--- src/rtl/usb_tx_pkg.sv ---
// Shared types and constants for the USB full-speed transmit encoder.
// Holds the packet codes, PID values, SYNC byte, CRC16 constants and the FSM state enum.
package usb_tx_pkg;

    typedef enum logic [2:0] {
        PKT_DATA0 = 3'd0,
        PKT_ACK   = 3'd1,
        PKT_NAK   = 3'd2,
        PKT_STALL = 3'd3,
        PKT_DATA1 = 3'd4
    } pkt_e;

    localparam logic [3:0] PID_DATA0 = 4'h3;
    localparam logic [3:0] PID_DATA1 = 4'hB;
    localparam logic [3:0] PID_ACK   = 4'h2;
    localparam logic [3:0] PID_NAK   = 4'hA;
    localparam logic [3:0] PID_STALL = 4'hE;

    localparam logic [7:0]  SYNC_BYTE = 8'h80;
    localparam logic [15:0] CRC_POLY  = 16'h8005;
    localparam logic [15:0] CRC_INIT  = 16'hFFFF;

    typedef enum logic [2:0] {
        ST_IDLE,
        ST_SYNC,
        ST_PID,
        ST_DATA,
        ST_CRC,
        ST_EOP_SE0,
        ST_EOP_J
    } state_e;

    function automatic logic [15:0] reflect16(input logic [15:0] v);
        logic [15:0] r;
        for (int i = 0; i < 16; i++) r[i] = v[15-i];
        return r;
    endfunction

    localparam logic [15:0] CRC_POLY_REFL = reflect16(CRC_POLY);

    // Bits enter LSB first, so the register shifts right against the reflected polynomial.
    function automatic logic [15:0] crc16_step(input logic [15:0] crc, input logic b);
        return (crc[0] ^ b) ? ((crc >> 1) ^ CRC_POLY_REFL) : (crc >> 1);
    endfunction

    function automatic logic is_data(input logic [2:0] p);
        return (p == PKT_DATA0) || (p == PKT_DATA1);
    endfunction

    function automatic logic [3:0] pid_of(input logic [2:0] p);
        case (p)
            PKT_ACK:   return PID_ACK;
            PKT_NAK:   return PID_NAK;
            PKT_STALL: return PID_STALL;
            PKT_DATA1: return PID_DATA1;
            default:   return PID_DATA0;
        endcase
    endfunction

endpackage

--- src/rtl/usb_tx_bit_encoder.sv ---
// Bit-time engine: times each bit, inserts stuffed zeros and drives the NRZI/SE0 line levels.
// bit_ready marks the edge at which the presented bit is accepted onto the line.
module usb_tx_bit_encoder #(
    parameter int CLKS_PER_BIT = 1
) (
    input  logic clk,
    input  logic rst,
    input  logic bit_in,
    input  logic se0,
    input  logic bit_valid,
    output logic bit_ready,
    output logic dp,
    output logic dm,
    output logic busy
);
    localparam int CW = (CLKS_PER_BIT > 1) ? $clog2(CLKS_PER_BIT) : 1;

    logic [CW-1:0] cnt;
    logic [2:0]    ones;
    logic          level;
    logic          period_end;
    logic          stuff_due;

    assign period_end = !busy || (cnt == CW'(CLKS_PER_BIT - 1));
    assign stuff_due  = busy && (ones == 3'd6);
    assign bit_ready  = bit_valid && period_end && !stuff_due;

    // SE0 parks the NRZI level at J, so a following raw 1 produces the EOP J bit.
    always_ff @(posedge clk or posedge rst) begin
        if (rst) begin
            cnt   <= '0;
            ones  <= 3'd0;
            level <= 1'b1;
            dp    <= 1'b1;
            dm    <= 1'b0;
            busy  <= 1'b0;
        end else if (!period_end) begin
            cnt <= cnt + 1'b1;
        end else begin
            cnt <= '0;
            if (stuff_due) begin
                level <= ~level;
                dp    <= ~level;
                dm    <= level;
                ones  <= 3'd0;
            end else if (bit_valid && se0) begin
                level <= 1'b1;
                dp    <= 1'b0;
                dm    <= 1'b0;
                ones  <= 3'd0;
                busy  <= 1'b1;
            end else if (bit_valid && bit_in) begin
                dp    <= level;
                dm    <= ~level;
                ones  <= ones + 3'd1;
                busy  <= 1'b1;
            end else if (bit_valid) begin
                level <= ~level;
                dp    <= ~level;
                dm    <= level;
                ones  <= 3'd0;
                busy  <= 1'b1;
            end else begin
                level <= 1'b1;
                dp    <= 1'b1;
                dm    <= 1'b0;
                ones  <= 3'd0;
                busy  <= 1'b0;
            end
        end
    end

endmodule

--- src/rtl/usb_tx_param.sv ---
// USB full-speed transmit encoder: packet FSM, byte shifter, payload counter and serial CRC16.
// Line timing, stuffing and NRZI live in usb_tx_bit_encoder.
module usb_tx_param
    import usb_tx_pkg::*;
#(
    parameter int CLKS_PER_BIT  = 1,
    parameter int MAX_PKT_BYTES = 64,
    parameter int OCC_W         = $clog2(MAX_PKT_BYTES + 1)
) (
    input  logic             clk,
    input  logic             rst,
    input  logic             TX_Start,
    input  logic [2:0]       TX_Packet,
    input  logic [OCC_W-1:0] Buffer_Occupancy,
    input  logic [7:0]       TX_Packet_Data,
    output logic             Dplus_Out,
    output logic             Dminus_Out,
    output logic             TX_Transfer_Active,
    output logic             TX_Error,
    output logic             Get_TX_Packet_Data
);
    state_e           state;
    logic [2:0]       pkt;
    logic [OCC_W-1:0] len_left;
    logic [15:0]      shreg;
    logic [15:0]      crc;
    logic [15:0]      crc_next;
    logic [3:0]       bit_cnt;
    logic             need_byte;
    logic             err;
    logic             raw_bit;
    logic             se0_req;
    logic             bit_valid;
    logic             bit_ready;
    logic             enc_busy;
    logic             underrun;

    assign underrun = (state == ST_DATA) && need_byte && (Buffer_Occupancy == '0);
    assign crc_next = crc16_step(crc, raw_bit);

    always_comb begin
        raw_bit   = shreg[0];
        se0_req   = 1'b0;
        bit_valid = 1'b1;
        case (state)
            ST_IDLE:    bit_valid = 1'b0;
            ST_DATA: begin
                if (need_byte) begin
                    raw_bit = TX_Packet_Data[0];
                    se0_req = underrun;
                end
            end
            ST_EOP_SE0: se0_req = 1'b1;
            ST_EOP_J:   raw_bit = 1'b1;
            default:    ;
        endcase
    end

    // The pop is qualified by the encoder's accept strobe so it lands on the byte-start boundary.
    assign Get_TX_Packet_Data = (state == ST_DATA) && need_byte && !underrun && bit_ready;
    assign TX_Transfer_Active = enc_busy;
    assign TX_Error           = err;

    always_ff @(posedge clk or posedge rst) begin
        if (rst) begin
            state     <= ST_IDLE;
            pkt       <= 3'd0;
            len_left  <= '0;
            shreg     <= 16'h0000;
            crc       <= CRC_INIT;
            bit_cnt   <= 4'd0;
            need_byte <= 1'b0;
            err       <= 1'b0;
        end else if (state == ST_IDLE) begin
            // Wait for the encoder to finish the EOP J bit before accepting a new packet.
            if (TX_Start && !enc_busy) begin
                pkt      <= TX_Packet;
                len_left <= Buffer_Occupancy;
                if (TX_Packet > 3'd4) begin
                    err <= 1'b1;
                end else if (is_data(TX_Packet) && (Buffer_Occupancy > OCC_W'(MAX_PKT_BYTES))) begin
                    err <= 1'b1;
                end else begin
                    err       <= 1'b0;
                    state     <= ST_SYNC;
                    shreg     <= {8'h00, SYNC_BYTE};
                    bit_cnt   <= 4'd0;
                    need_byte <= 1'b0;
                end
            end
        end else if (bit_ready) begin
            bit_cnt <= bit_cnt + 4'd1;
            shreg   <= shreg >> 1;
            case (state)
                ST_SYNC: begin
                    if (bit_cnt == 4'd7) begin
                        state   <= ST_PID;
                        shreg   <= {8'h00, ~pid_of(pkt), pid_of(pkt)};
                        bit_cnt <= 4'd0;
                        crc     <= CRC_INIT;
                    end
                end
                ST_PID: begin
                    if (bit_cnt == 4'd7) begin
                        bit_cnt <= 4'd0;
                        if (!is_data(pkt)) begin
                            state <= ST_EOP_SE0;
                        end else if (len_left == '0) begin
                            state <= ST_CRC;
                            shreg <= ~crc;
                        end else begin
                            state     <= ST_DATA;
                            need_byte <= 1'b1;
                        end
                    end
                end
                ST_DATA: begin
                    if (underrun) begin
                        // The first SE0 bit was accepted at this edge.
                        err     <= 1'b1;
                        state   <= ST_EOP_SE0;
                        bit_cnt <= 4'd1;
                    end else begin
                        crc <= crc_next;
                        if (need_byte) begin
                            shreg     <= {9'h000, TX_Packet_Data[7:1]};
                            need_byte <= 1'b0;
                            len_left  <= len_left - 1'b1;
                        end else if (bit_cnt == 4'd7) begin
                            bit_cnt <= 4'd0;
                            if (len_left == '0) begin
                                state <= ST_CRC;
                                shreg <= ~crc_next;
                            end else begin
                                need_byte <= 1'b1;
                            end
                        end
                    end
                end
                ST_CRC: begin
                    if (bit_cnt == 4'd15) begin
                        state   <= ST_EOP_SE0;
                        bit_cnt <= 4'd0;
                    end
                end
                ST_EOP_SE0: begin
                    if (bit_cnt == 4'd1) begin
                        state   <= ST_EOP_J;
                        bit_cnt <= 4'd0;
                    end
                end
                ST_EOP_J:   state <= ST_IDLE;
                default:    state <= ST_IDLE;
            endcase
        end
    end

    usb_tx_bit_encoder #(
        .CLKS_PER_BIT(CLKS_PER_BIT)
    ) u_enc (
        .clk       (clk),
        .rst       (rst),
        .bit_in    (raw_bit),
        .se0       (se0_req),
        .bit_valid (bit_valid),
        .bit_ready (bit_ready),
        .dp        (Dplus_Out),
        .dm        (Dminus_Out),
        .busy      (enc_busy)
    );

endmodule

--- config.mk ---
export PLATFORM = ihp-sg13g2
export DESIGN_NAME = usb_tx_param
export DESIGN_NICKNAME = d
export VERILOG_FILES = /design/src/rtl/usb_tx_pkg.sv /design/src/rtl/usb_tx_bit_encoder.sv /design/src/rtl/usb_tx_param.sv
export SDC_FILE = /design/constraint.sdc
export NUM_CORES = 1
export LEC_CHECK = 0
export BUFFER_PORTS_ARGS = -buffer_cell sg13g2_buf_2
export CAP_MARGIN = 20
export CORE_MARGIN = 25
export CORE_UTILIZATION = 30
export DETAILED_ROUTE_END_ITERATION = 10
export SLEW_MARGIN = 20
export SYNTH_ARGS = -nofsm -noshare
export SYNTH_HDL_FRONTEND = slang
export SYNTH_SLANG_ARGS = --single-unit
--- constraint.sdc ---
create_clock -name clk -period 1.6 [get_ports clk]
set_input_delay 0.32 -clock clk [delete_from_list [all_inputs] [get_ports clk]]
set_output_delay 0.32 -clock clk [all_outputs]
set_load 0.1 [all_outputs]
==> results_dict.tcl, run 1 <==
set metrics [dict create \
    antenna_left 0 \
    ys_seq_area_frac 0.471 \
    drc_errors 0 \
    overflow 0 \
    grt_pass1_wl_um 21400 \
    hpwlAfterDp_um 10400 \
    syn_avg_cell_area_um2 15.2 \
    gp_congestion 0.488 \
    crit_path_start_kind "flop" \
    peakVddDrop_uv 21600 \
    cts_buffers 17 \
    setup_violations 0 \
    die_x_um 192 \
    worst_ep_arrival_time_ns 1.68 \
    htree_levels 4 \
    crit_type "flop to flop" \
    nWellTaps 0 \
    max_freq_ghz 0.665 \
    n_antenna_cell 0 \
    final_cells 504 \
    synth_seq_cells 58 \
    synthDistinctLibCells 33 \
    violations "max-fanout violations" \
    wl_metal3_um 5930 \
    first_iter_violations 228 \
    ys_warn_count 1 \
    metal2Wirelength_um 6800 \
    clk_latency_ns 0.29 \
    finalPower_mw 7.54 \
    critPathRequiredTime_ns 1.77 \
    place_ws_ns -0.0903 \
    max_slew_margin 0.841 \
    endpoint_kind "flop" \
    tightest_slew_ns 0.398 \
    ioPinCount 26 \
    ctsHoldBuffers 0 \
    grtUsageTotal 0.0509 \
    syn_nets 418 \
    hold_violations 0 \
    power_density_nw_per_um2 998 \
    clock-sinks 58 \
    port_buffers 25 \
    root_buffer "buf_8" \
    maxSlewViolCount 0 \
    die_h_um 192 \
    timing.final.crit_share 0.939 \
    die-area_um2 36800 \
    cts_tree "built" \
    post-place-cells 476 \
    cts_buffer_depth 2 \
    grt_start_max_net_pins 17 \
    maxCapViolCount 0 \
    initial_core_util 0.306 \
    hp-class "input port to flop" \
    status "finished with violations" \
    min_period_ns 1.50 \
    synthFlopType "dfrbpq_1" \
    viasPerCell 6.57 \
    skew_ns 0.00373 \
    grt_pass1_vias 3325 \
    drt-total-wl_um 13400 \
    core_um2 19700 \
    rows 37 \
    nNetsFinal 521 \
    metal4_length_um 676 \
    drive_gt1_frac 0.161 \
    fin_ws_ns 0.0970 \
    antenna_found_initial 0 \
    syn-cell-area_um2 6040 \
    drv_fanout 1 \
    drtPass1Iterations 5 \
    path_max_fanout 6 \
    routedWlPerCell_um 26.6 \
    leakage_nw 805 \
    synth_cells 397 \
    area_growth_pct 25.1 \
    clk_pin_slew_ns 0.03 \
    vias 3311 \
]
[synthesized netlist by cell type, types with 2 or more instances]
library cell,n,area share
nor3_1,8,0.012
nor2b_1,10,0.015
nand3b_1,2,0.0042
or2_1,5,0.0075
inv_1,35,0.032
a221oi_1,9,0.022
a21o_1,7,0.015
nor4_1,3,0.0054
buf_8,2,0.0078
a21oi_1,21,0.032
o21ai_1,59,0.089
nor4_2,3,0.011
nand3_1,15,0.023
a22oi_1,42,0.075
a21oi_2,2,0.0048
nand2_2,3,0.0054
nand2_1,36,0.043
xnor2_1,4,0.0096
mux2_1,6,0.018
nand4_1,3,0.0054
nand2b_1,5,0.0075
and3_1,2,0.0042
and2_1,8,0.012
xor2_1,2,0.0048
nor2_1,24,0.029
buf_1,8,0.0096
or4_1,2,0.0048
buf_2,9,0.014
dfrbpq_1,58,0.47
[area by class of cell]
class / count / area (µm²)
Fill cell: 1263 / 12200
Sequential cell: 58 / 2850
Multi-Input combinational cell: 284 / 2830
Timing Repair Buffer: 104 / 911
Clock buffer: 17 / 749
Inverter: 35 / 191
Clock inverter: 6 / 32.7
[through the flow]
| step | setup TNS (ns) | cell area [µm²] | utilization | hold WS (ns) |
|---|---|---|---|---|
| after floorplan | 0 | 6040 | - | 0.263 |
| after CTS | 0 | 7500 | 0.380 | 0.222 |
| final | 0 | 7560 | 0.383 | 0.230 |
| after global placement | -0.201 | 6710 | 0.340 | 0.282 |
| after detailed placement | -1.18 | 6710 | 0.340 | 0.290 |
| after global routing | -0.00175 | 7560 | 0.383 | 0.225 |
[layout by cell type (no fill, tap or decap), types with 2 or more instances in the layout]
cell / netlist / final
xor2_1: 2 / 2
xnor2_1: 4 / 4
nand2_2: 3 / 3
nor2b_1: 10 / 10
or4_1: 2 / 2
nand3b_1: 2 / 2
a21oi_2: 2 / 2
or2_1: 5 / 5
buf_1: 8 / 56
nor4_1: 3 / 2
a22oi_1: 42 / 42
o21ai_1: 59 / 59
nor2_2: 1 / 3
nor4_2: 3 / 4
nor2_1: 24 / 22
a21oi_1: 21 / 21
buf_2: 9 / 41
dfrbpq_2: 0 / 3
a221oi_1: 9 / 9
and2_1: 8 / 8
nor3_1: 8 / 8
nand2_1: 36 / 36
buf_16: 0 / 17
and3_1: 2 / 2
mux2_1: 6 / 6
buf_4: 1 / 6
nand2b_1: 5 / 5
inv_1: 35 / 41
nand3_1: 15 / 15
a21o_1: 7 / 7
nand4_1: 3 / 3
dfrbpq_1: 58 / 55
[critical path, cell delays in order (launching register included)]
cell and delay (ns):
dfrbpq_1 0.23, or4_1 0.27, nor4_2 0.24, buf_1 0.12, nand2_1 0.05, o21ai_1 0.05, o21ai_1 0.14, a21oi_1 0.12
mux2_1 0.17
[report_power, final]
part / switching, mW / internal, mW
Clock: 0.562 / 1.50
Combinational: 1.46 / 0.910
Sequential: 0.325 / 2.78
Total: 2.35 / 5.19
[final timing paths]
kind	endpoint	startpoint	slack [ns]	cells after the start
worst max-delay path	state[0]	len_left[0]	0.1	8
worst min-delay path	pkt[1]	TX_Packet[1]	0.23	2
worst max register to register	state[0]	len_left[0]	0.1	8
worst min register to register	shreg[5]	shreg[6]	0.29	2
max in group asynchronous	shreg[6]	rst	0.84	4
min in group asynchronous	shreg[8]	rst	0.37	2
[cells by family (layout without fill, tap and decap cells)]
logic type | Yosys count | in the layout | share of synthesized area
AO/OA/AOI/OAI | 140 | 140 | 0.237
AND/OR/NAND/NOR | 132 | 132 | 0.195
flip-flops | 58 | 58 | 0.471
buffers and inverters | 55 | 162 | 0.0649
XOR/XNOR | 6 | 6 | 0.0144
multiplexers | 6 | 6 | 0.0180
[flip-flops by register name (all words and copies together) (netlist names), 3 cells and up]
signal      flops
crc            16
shreg          16
len_left        7
bit_cnt         4
pkt             3
state           3
u_enc.ones      3
[what timing repair did]
action / 4_1_cts / 5_1_grt
setup endpoints to repair: 1 / 16
gates resized for setup: 0 / 7
pin swaps: 1 / 4
setup buffers: 1 / 4
[per-layer routing]
metal	vias up	track usage	part of all wire
Metal1	1677	-	-
Metal2	1511	0.127	0.51
Metal3	119	0.0814	0.44
Metal4	4	0	0.050
Metal5	-	0	0.0011
Power figures use the tool's default switching activity.
==> run 2: changes to the inputs <==
- clock period: 1.6 -> 1.8 ns (I/O delays scaled with it)
==> results_dict.tcl, run 2 (synthesis results as in run 1) <==
set metrics [dict create \
    cts_tree "built" \
    antenna_found_initial 0 \
    reg2reg_depth 8 \
    skew_ns 0.00369 \
    drc_errors 0 \
    clk_pin_slew_ns 0.03 \
    nNetsFinal 497 \
    root_buffer "buf_8" \
    layout_common_cells "o21ai_1 (59), dfrbpq_1 (58), buf_1 (44), a22oi_1 (42), inv_1 (41)" \
    cp_num_buf_inv 1 \
    timing.rr.end "shreg[0]" \
    status "finished with violations" \
    finalSetupTns_ns 0 \
    max_freq_ghz 0.601 \
    multiInputGateArea_um2 2830 \
    first_iter_violations 258 \
    maxCapViolCount 0 \
    reg_top3 "crc x16, shreg x16, len_left x7" \
    clk_latency_ns 0.29 \
    hold_violations 0 \
    grtUsageTotal 0.0502 \
    rows 37 \
    min_period_ns 1.66 \
    maxSlewViolCount 0 \
    gp_congestion 0.495 \
    crit_family "simple AND/OR/NAND/NOR gates" \
    worst_ep_arrival_time_ns 1.30 \
    stdcell_area_um2 7290 \
    reg2reg_from "bit_cnt[0]" \
    cpMaxStageDelayCell "dfrbpq_1" \
    leakage_nw 823 \
    cts_buffer_depth 2 \
    critPathRequiredTime_ns 1.44 \
    vias 3230 \
    die_h_um 192 \
    ctsHoldBuffers 0 \
    timing.final.crit_share 0.924 \
    fin_ws_ns 0.137 \
    hp-start "TX_Packet[1]" \
    max_slew_margin 0.842 \
    layout_commonest_cell "o21ai_1" \
    initial_core_util 0.306 \
    min_to "pkt[1]" \
    drt-total-wl_um 13100 \
    clock-sinks 58 \
    die_x_um 192 \
    drive_gt1_frac 0.140 \
    r2r_setup_slack_ns 0.16 \
    path_max_fanout 7 \
    nWellTaps 0 \
    post_dp_cell_area_um2 6490 \
    antenna_left 0 \
    cts_buffers 17 \
    crit_path_start_kind "flop" \
    area_growth_pct 20.8 \
    nFillCells 1247 \
    crit_type "flop to primary output" \
    place_ws_ns 0.0687 \
    hpwlAfterDp_um 10200 \
    ff_latch_area_um2 2840 \
    post-place-cells 457 \
    overflow 0 \
    htree_levels 4 \
    die-area_um2 36800 \
    grt_start_max_net_pins 17 \
    tightest_slew_ns 0.397 \
    violations "max-fanout violations" \
    peakVddDrop_uv 9260 \
    setup_violations 0 \
    ioPinCount 26 \
    power_density_nw_per_um2 901 \
    grt_pass1_vias 3269 \
    n_antenna_cell 0 \
    drv_fanout 1 \
    grt_pass1_wl_um 21100 \
    hold_ws_ns 0.275 \
    rsz0062_at_grt "false" \
    path_cells "nand2_1, nor2_2, nand3b_1, nor2_2, buf_4" \
    hp-class "input port to flop" \
    crit_top_cell "nor2_2" \
    port_buffers 25 \
    whs_path_depth 2 \
    viasPerCell 6.73 \
    core_um2 19700 \
    drtPass1Iterations 4 \
    cpPeakStageDelay_ns 0.25 \
    final_cells 480 \
    routedWlPerCell_um 27.2 \
    endpoint_kind "primary output" \
]
-- run 2: repair_timing --
action                                  in CTS  in global routing
endpoints found under the setup margin       0                  7
setup buffers                                0                  0
resized for setup                            0                  4
endpoints found under the hold margin        0                  0
-- run 2: routing by layer --
layer | GRT usage | vias up | routed length (µm)
Metal3 | 0.0788 | 99 | 5850
Metal4 | 0.00146 | 0 | 539
Metal5 | 0 | - | 0
Metal1 | - | 1635 | -
Metal2 | 0.126 | 1496 | 6680
-- run 2: layout make-up --
| class | count | share of cell area |
|---|---|---|
| Clock inverter | 6 | 0.00448 |
| Multi-Input combinational cell | 284 | 0.388 |
| Sequential cell | 58 | 0.390 |
| Inverter | 35 | 0.0261 |
| Clock buffer | 17 | 0.103 |
| Timing Repair Buffer | 80 | 0.0893 |
-- run 2: where the power goes --
| group | switching [mW] | internal, mW |
|---|---|---|
| sequential | 0.288 | 2.46 |
| clock | 0.507 | 1.34 |
| combinational | 1.26 | 0.717 |
-- run 2: worst register-to-register path, delay by kind of cell (launching register included) --
kind	cells	stage delay, ns
buf+inv	1	0.14
simple gates	3	0.56
flops	1	0.24
compound gates	4	0.57
-- run 2: worst max-delay path by stage --
stage                         from            endpoint  depth (start not counted)
4_1_cts                   state[2]  Get_TX_Packet_Data                          5
3_3_place_gp   Buffer_Occupancy[0]            shreg[5]                          9
5_1_grt                 bit_cnt[0]            shreg[3]                          7
6_report                  state[0]  Get_TX_Packet_Data                          5
2_1_floorplan           u_enc.busy         len_left[1]                          7
3_5_place_dp   Buffer_Occupancy[0]            state[0]                          8
-- run 2: stage by stage --
step | power, mW | utilization
6_report | 6.57 | 0.370
5_1_grt | 6.93 | 0.370
4_1_cts | 6.57 | 0.368
3_5_place_dp | 4.70 | 0.329
3_3_place_gp | 4.65 | 0.329
2_1_floorplan | 4.13 | -
